### src/rtl/alu_pkg.sv
// Shared opcode and status-flag definitions for the alu and its result stage.
// upd_mask gives the {N,Z,C,V} bits an opcode is allowed to write.
package alu_pkg;

    localparam logic [3:0] OP_ADD = 4'd0;
    localparam logic [3:0] OP_SUB = 4'd1;
    localparam logic [3:0] OP_AND = 4'd2;
    localparam logic [3:0] OP_OR  = 4'd3;
    localparam logic [3:0] OP_XOR = 4'd4;
    localparam logic [3:0] OP_NOT = 4'd5;
    localparam logic [3:0] OP_SHL = 4'd6;
    localparam logic [3:0] OP_SHR = 4'd7;
    localparam logic [3:0] OP_SRA = 4'd8;

    localparam int FLG_N = 3;
    localparam int FLG_Z = 2;
    localparam int FLG_C = 1;
    localparam int FLG_V = 0;

    function automatic logic is_legal(input logic [3:0] op);
        return op <= OP_SRA;
    endfunction

    function automatic logic [3:0] upd_mask(input logic [3:0] op);
        logic [3:0] m;
        m = 4'b0000;
        case (op)
            OP_ADD, OP_SUB: m = 4'b1111;
            OP_SHL, OP_SHR: m = 4'b1110;
            OP_AND, OP_OR,
            OP_XOR, OP_NOT,
            OP_SRA:         m = 4'b1100;
            default:        m = 4'b0000;
        endcase
        return m;
    endfunction

endpackage

### src/rtl/alu_skid_fifo.sv
// Two-entry FIFO with valid/ready on both sides.
// in_ready depends only on the registered occupancy; head reads as zero when empty.
module alu_skid_fifo #(
    parameter int W = 8
) (
    input  logic         clk,
    input  logic         rst_n,
    input  logic         in_valid,
    output logic         in_ready,
    input  logic [W-1:0] in_data,
    output logic         out_valid,
    input  logic         out_ready,
    output logic [W-1:0] out_data
);

    logic [W-1:0] mem_q [2];
    logic         wr_q;
    logic         rd_q;
    logic [1:0]   cnt_q;
    logic [1:0]   cnt_d;
    logic         push;
    logic         pop;

    assign in_ready  = (cnt_q != 2'd2);
    assign out_valid = (cnt_q != 2'd0);
    assign out_data  = out_valid ? mem_q[rd_q] : '0;

    assign push = in_valid & in_ready;
    assign pop  = out_valid & out_ready;

    always_comb begin
        cnt_d = cnt_q;
        case ({push, pop})
            2'b10:   cnt_d = cnt_q + 2'd1;
            2'b01:   cnt_d = cnt_q - 2'd1;
            default: cnt_d = cnt_q;
        endcase
    end

    always_ff @(posedge clk or negedge rst_n) begin
        if (!rst_n) begin
            wr_q  <= 1'b0;
            rd_q  <= 1'b0;
            cnt_q <= 2'd0;
        end else begin
            if (push) wr_q <= ~wr_q;
            if (pop)  rd_q <= ~rd_q;
            cnt_q <= cnt_d;
        end
    end

    // Storage needs no reset: the head is masked while empty.
    always_ff @(posedge clk) begin
        if (push) mem_q[wr_q] <= in_data;
    end

endmodule

### src/rtl/alu_result_stage.sv
// Registered result stage behind the alu: NZCV status policy, sticky V,
// saturating op counter and a 2-entry output FIFO of {Y, flags}.
module alu_result_stage
    import alu_pkg::*;
#(
    parameter int N     = 4,
    parameter int CNT_W = 16
) (
    input  logic             clk,
    input  logic             rst_n,
    input  logic             in_valid,
    output logic             in_ready,
    input  logic [3:0]       in_opcode,
    input  logic [N-1:0]     in_y,
    input  logic             in_z,
    input  logic             in_c,
    input  logic             in_n,
    input  logic             in_v,
    output logic             out_valid,
    input  logic             out_ready,
    output logic [N-1:0]     out_y,
    output logic [3:0]       out_flags,
    output logic [3:0]       status,
    output logic             sticky_v,
    input  logic             clr_sticky,
    output logic             err_illegal,
    output logic [CNT_W-1:0] op_count
);

    logic             accept;
    logic             legal;
    logic             push;
    logic [3:0]       mask;
    logic [3:0]       new_flags;
    logic [3:0]       status_q;
    logic [3:0]       status_d;
    logic             sticky_q;
    logic             sticky_d;
    logic             err_q;
    logic [CNT_W-1:0] cnt_q;
    logic [CNT_W-1:0] cnt_d;
    logic [N+3:0]     head;

    assign accept    = in_valid & in_ready;
    assign legal     = is_legal(in_opcode);
    assign push      = accept & legal;
    assign mask      = upd_mask(in_opcode);
    assign new_flags = {in_n, in_z, in_c, in_v};

    always_comb begin
        status_d = status_q;
        sticky_d = sticky_q;
        cnt_d    = cnt_q;
        if (push) begin
            status_d = (status_q & ~mask) | (new_flags & mask);
            if (cnt_q != '1) cnt_d = cnt_q + 1'b1;
        end
        // A same-cycle set wins over the clear.
        if (push && mask[FLG_V] && in_v) sticky_d = 1'b1;
        else if (clr_sticky)             sticky_d = 1'b0;
    end

    always_ff @(posedge clk or negedge rst_n) begin
        if (!rst_n) begin
            status_q <= 4'b0000;
            sticky_q <= 1'b0;
            err_q    <= 1'b0;
            cnt_q    <= '0;
        end else begin
            status_q <= status_d;
            sticky_q <= sticky_d;
            err_q    <= accept & ~legal;
            cnt_q    <= cnt_d;
        end
    end

    alu_skid_fifo #(.W(N + 4)) u_fifo (
        .clk       (clk),
        .rst_n     (rst_n),
        .in_valid  (push),
        .in_ready  (in_ready),
        .in_data   ({in_y, status_d}),
        .out_valid (out_valid),
        .out_ready (out_ready),
        .out_data  (head)
    );

    assign out_y       = head[N+3:4];
    assign out_flags   = head[3:0];
    assign status      = status_q;
    assign sticky_v    = sticky_q;
    assign err_illegal = err_q;
    assign op_count    = cnt_q;

endmodule
### config.mk
export PLATFORM = asap7
export DESIGN_NAME = alu_result_stage
export DESIGN_NICKNAME = d
export VERILOG_FILES = /design/src/rtl/alu_pkg.sv /design/src/rtl/alu_skid_fifo.sv /design/src/rtl/alu_result_stage.sv
export SDC_FILE = /design/constraint.sdc
export NUM_CORES = 1
export LEC_CHECK = 0
export CORE_MARGIN = 1
export CORE_UTILIZATION = 40
export CORNER = BC
export DETAILED_ROUTE_END_ITERATION = 8
export DONT_BUFFER_PORTS = 1
export GPL_ROUTABILITY_DRIVEN = 1
export HOLD_SLACK_MARGIN = 3.0
export PLACE_DENSITY_LB_ADDON = 0.12
export SKIP_CTS_REPAIR_TIMING = 1
export SYNTH_ARGS = -nofsm -noshare
export SYNTH_HDL_FRONTEND = slang
export SYNTH_SLANG_ARGS = --single-unit
### constraint.sdc
# times in ps, capacitances in fF
create_clock -name clk -period 241 [get_ports clk]
set_input_delay 24.1 -clock clk [delete_from_list [all_inputs] [get_ports clk]]
set_output_delay 24.1 -clock clk [all_outputs]
set_load 1 [all_outputs]
After elaboration in Yosys (flattened, before gate mapping)
Memory sizes are Yosys's and may differ from the RTL's.
Cells that the tools add are included.
{ "op_classes": {"div_mod_pow": 0, "mux": 7, "eq_ne": 4, "order_cmp": 1, "n_addsub": 3, "shifts": 0, "n_mul": 0, "reduce_logical": 6, "n_bitwise": 12} }
{ "ops": {"columns": ["operator", "count"], "rows": [
  ["16-bit by 1-bit adder with 16-bit output, second input constant", 1],
  ["16-bit != test, second input constant", 1],
  ["4-bit bitwise AND", 2],
  ["8-bit two-way mux", 1],
  ["2-bit nonzero test", 3],
  ["1-bit bitwise AND", 5],
  ["4-bit <= comparator, second input constant", 1],
  ["1-bit two-way mux", 4],
  ["4-bit two-way mux", 1],
  ["4-bit NOT", 1],
  ["4-bit OR", 1],
  ["2-bit case mux with 2 select lines", 1],
  ["1-bit NOT", 3],
  ["2-bit by 1-bit adder with 2-bit output, second input constant", 1],
  ["2-bit by 1-bit equality test with 1-bit output, second input constant", 1],
  ["2-bit equality test, second input constant", 1],
  ["1-bit logical AND", 2],
  ["2-bit != test, second input constant", 1],
  ["2-bit AND reduction", 1],
  ["2-bit by 1-bit subtractor with 2-bit output, second input constant", 1]
]} }
{ "totals": {"in_bits": 17, "mem_bits_rw": 16, "out_inout_bits": 32, "latchBits": 0, "reg_bits": 26, "memories": 2, "word_cells": 42, "rom_bits": 64} }
{ "memory_table": {"columns": ["memory", "depth", "word_bits", "rd", "rd_ports_with_merged_regs", "write_ports", "line_no", "text"], "rows": [
  ["(name not given)", 16, 4, 1, 0, 0, "alu_pkg.sv:27", "case (op)"],
  ["u_fifo.mem_q", 2, 8, 1, 0, 1, "alu_skid_fifo.sv:16", "logic [W-1:0] mem_q [2];"]
]} }

Longest topological paths before layout
{ "depth": {"ltp_word": 6, "mapped_depth": 7, "ltp_nobuf": 5} }

Cells and area by module
A second synthesis with hierarchy kept.
{ "unflattened": {"hier_cells": 215, "area_unflattened_um2": 30.837} }
{ "modules_own_cells": {"columns": ["mod", "seq_area_each_um2", "instances", "cells_per_inst", "area_each_um2"], "rows": [
  ["alu_result_stage", 8.340, 1, 109, 16.650],
  ["alu_skid_fifo", 6.182, 1, 106, 14.186]
]} }

Worst setup path after synthesis
Ideal clock, no wire load.
{ "synth_path": {"path_type": "reg-to-reg", "startpoint": "register u_fifo.cnt_q[1]", "endpoint": "register cnt_q[4], in the netlist op_count[4]", "arrival_time_ps": 203.9, "setup_time_ps": 14.7, "n_path_buf": 2, "stages_incl_launch_ff": 8, "required_time_ps": 226.3, "period_less_slack_ps": 218.5, "slack_ps": 22.5, "path_cell_list": "DFFASRHQNx1 -> INVx1 -> AO221x1 -> BUFx3 -> AO21x1 -> BUFx3 -> OR5x1 -> XNOR2x2"} }
{ "synth_via": {"elab_chain_cells": 4} }
{ "synth_rtl": {"columns": ["element", "line_no", "text"], "rows": [
  ["start: declaration", "alu_skid_fifo.sv:19", "logic [1:0] cnt_q;"],
  ["start signal: assignment", "alu_skid_fifo.sv:48", "cnt_q <= cnt_d;"],
  ["2-bit != test", "alu_skid_fifo.sv:24", "assign in_ready = (cnt_q != 2'd2);"],
  ["1-bit bitwise AND", "alu_result_stage.sv:44", "assign accept = in_valid & in_ready;"],
  ["1-bit bitwise AND", "alu_result_stage.sv:46", "assign push = accept & legal;"],
  ["2-bit AND reduction (no line)", null, null],
  ["end signal: assignment", "alu_result_stage.sv:73", "cnt_q <= cnt_d;"],
  ["end: declaration", "alu_result_stage.sv:40", "logic [CNT_W-1:0] cnt_q;"]
]} }
No other way between the ends.
A chain may end at the register's enable or synchronous reset.

Final worst setup path
{ "layout_path": {"startpoint": "register cnt_q[2], in the netlist op_count[2]", "endpoint": "register cnt_q[15], in the netlist op_count[15]"} }
{ "layout_via": {"elab_chain_cells": 2, "word_cells_on_any_way": 3, "cone_classes": "add/sub: 1; eq/ne: 1; reduce/logical: 1"} }
{ "layout_rtl": {"columns": ["element"], "rows": [
  ["parallel branches: the longest is 2 deep, another holds 16-bit by 1-bit adder with 16-bit output"]
]} }
Several ways; the timed one is not identified.

==> results.ini <==
[power_and_ir_drop]
ir_worst_vdd_v = 0.005240
p_leak_nw = 17.61
p_per_area_mw_per_mm2 = 30640
power_mw = 1.070

[die]
die_h_um = 10.64
die_x_um = 10.64
boundaryPins = 49
core_area_um2 = 71.86
die-area_um2 = 113.1
start_util_pct = 41.53
core.rowCount = 31

[timing]
hold_viol_final = 0
worst_pin_slew_ps = 108.1
slew_violations = 0
fin_ws_ps = 17.93
fin_setup_tns_ps = 0
fin_crit_sh_pct = 92.56
skew_ps = 3.606
clock.fmax_ghz = 4.483
layout_min_cycle_time_ps = 223.1
rsz0062_at_grt = false
setup_viol = 0
relSlewSlack_pct = 66.22

[clock_network]
cts_max_level = 2
cts_root_buf = BUFx2
path_clk_slew_ps = 30
clkSinkCount = 42
cts_buffer_depth = 2
clk_latency_ps = 40
cts_tree = done
cts_inserted_buffers = 5

[setup_path]
worstSetupPathType = flop to flop
r2r_setup_slack_ps = 18
cp.buffers_inverters = 0
critPathRequiredTime_ps = 267
worstPathMaxFanout = 6
crit_arrival_ps = 249
crit_chain = OR5x1, OR2x2, OR5x1, OR4x2, OAI21x1
worst_path_max_delay_cell = DFFASRHQNx1
critPathLaunchType = flop
r2r_cells = 5
cp_top_family = simple AND/OR/NAND/NOR gates
worst_setup_path_end_kind = flop
critical_path.most_common_cell = OR5x1
path_depth = 5
critical-path-max-stage-delay_ps = 52

[yosys]
synth_cells = 210
ys_async_sr_fraction_pct = 61.90
yosys.cell_types.count = 28
synth_top_area_cell = DFFASRHQNx1
synth_area_leaders = DFFASRHQNx1 (33%), DFFHQNx1 (16%), XNOR2x2 (7.0%)
synth_area_um2 = 29.85
synth_flop_cell = DFFASRHQNx1
yosysWarnings = 1
seq_area_frac_synth_pct = 48.66
synth_top_area_share_pct = 33.02
synth_area_per_cell_um2 = 0.1421
ys_ff_latch = 42

[detailed_routing]
post-route-drc-count = 0
detail_route.vias_per_cell = 5.715
drtIter0Drc = 21
wl_per_cell_um = 1.561
wirelength_um = 509
dr.pass1.iters = 2
via_count = 1863
ant_nets = 0

[worst_hold_path]
hold_class = primary input to asynchronous set/reset pin

[global_routing]
grt_pass1_wl_um = 793
grt_pass1_vias = 1796
track_usage_pct = 5.657
gr-total-overflow = 0
grt_max_degree = 27

[final_layout]
fin_area_um2 = 34.93
mostFrequentLayoutCell = INVx1
final_cell_mix = INVx1 (37), BUFx2 (28), DFFASRHQNx1 (26), TIEHIx1 (26)
antenna_cells = 0
final_nets = 280
syn2layout_area_growth_pct = 17.05
layout-drive-gt1-share_pct = 32.20

[placed_design]
place_hpwl_um = 373.5
place.gp.congestion = 0.5287
place_area_um2 = 32.63
place_ws_ps = 23.72
io_buffers = 0

[job]
maxCapViolCount = 0

[outcome]
status = completed

worst paths after layout:
path	start	end
max	op_count[2]	op_count[15]
min	rst_n	status[1]
max reg2reg	op_count[2]	op_count[15]
min reg2reg	op_count[14]	op_count[15]
max in group asynchronous	rst_n	status[2]
min in group clk	in_opcode[2]	status[0]
cell families (layout without fill, tap and decap cells):
group	Yosys count	count (layout)	synth area share (%)
flip-flops	42	42	48.66
AO/OA/AOI/OAI	41	41	14.51
other	1	26	0.1466
XOR/XNOR	14	14	7.572
AND/OR/NAND/NOR	67	67	21.54
buffers and inverters	45	74	7.572
area by class of cell:
cell class | count | area (um^2)
repair buffers | 29 | 2.202
inverters | 37 | 1.618
tie cells | 26 | 1.137
clock buffers | 6 | 0.4811
clock inverters | 2 | 0.1458
fillers | 409 | 36.93
multi-input cells | 122 | 13.02
well taps | 62 | 1.808
flip-flops and latches | 42 | 14.52
through the flow:
| stage | std cells | hold slack [ps] | utilization (%) |
|---|---|---|---|
| 2_1_floorplan | 235 | 7.197 | - |
| 3_3_place_gp | 295 | 7.701 | 45.40 |
| 3_5_place_dp | 295 | 7.761 | 45.40 |
| 4_1_cts | 303 | -39.41 | 46.28 |
| 5_1_grt | 326 | 4.402 | 48.61 |
| 6_report | 326 | 5.319 | 48.61 |
metal layers:
layer	up-vias	track usage, %	wire length, um
M6	0	0	0
M7	-	0	0
M2	988	11.16	200
M5	0	2.851	29
M3	85	10.88	234
M4	38	3.029	44
M1	752	-	-
synthesized netlist by cell type, drive strengths merged (3+ instances only):
| cell | count |
|---|---|
| AND2 | 12 |
| AO21 | 12 |
| AOI21 | 4 |
| BUF | 8 |
| DFFASRHQN | 26 |
| DFFHQN | 16 |
| INV | 37 |
| NAND2 | 16 |
| NOR2 | 10 |
| NOR3 | 3 |
| OA21 | 9 |
| OA211 | 8 |
| OAI21 | 7 |
| OR2 | 3 |
| OR3 | 10 |
| OR4 | 7 |
| OR5 | 3 |
| XNOR2 | 14 |
worst register-to-register path, stage by stage, from the launching register on:
cell and delay, ps:
DFFASRHQNx1 52, OR5x1 50, OR2x2 25, OR5x1 36
OR4x2 37, OAI21x1 10
flip-flops by register name, indices dropped and copies added, names as in the netlist:
| signal | count |
|---|---|
| err_illegal | 1 |
| op_count | 16 |
| status | 4 |
| sticky_v | 1 |
| u_fifo.cnt_q | 2 |
| u_fifo.mem_q | 16 |
| u_fifo.rd_q | 1 |
| u_fifo.wr_q | 1 |
power by group:
group          internal (mW)  total (mW)  switching, mW
registers              0.408       0.497         0.0887
logic                  0.246       0.442          0.196
clock network         0.0429       0.132         0.0887
total                  0.697        1.07          0.373
No activity file was read; power rests on OpenSTA's default activity.
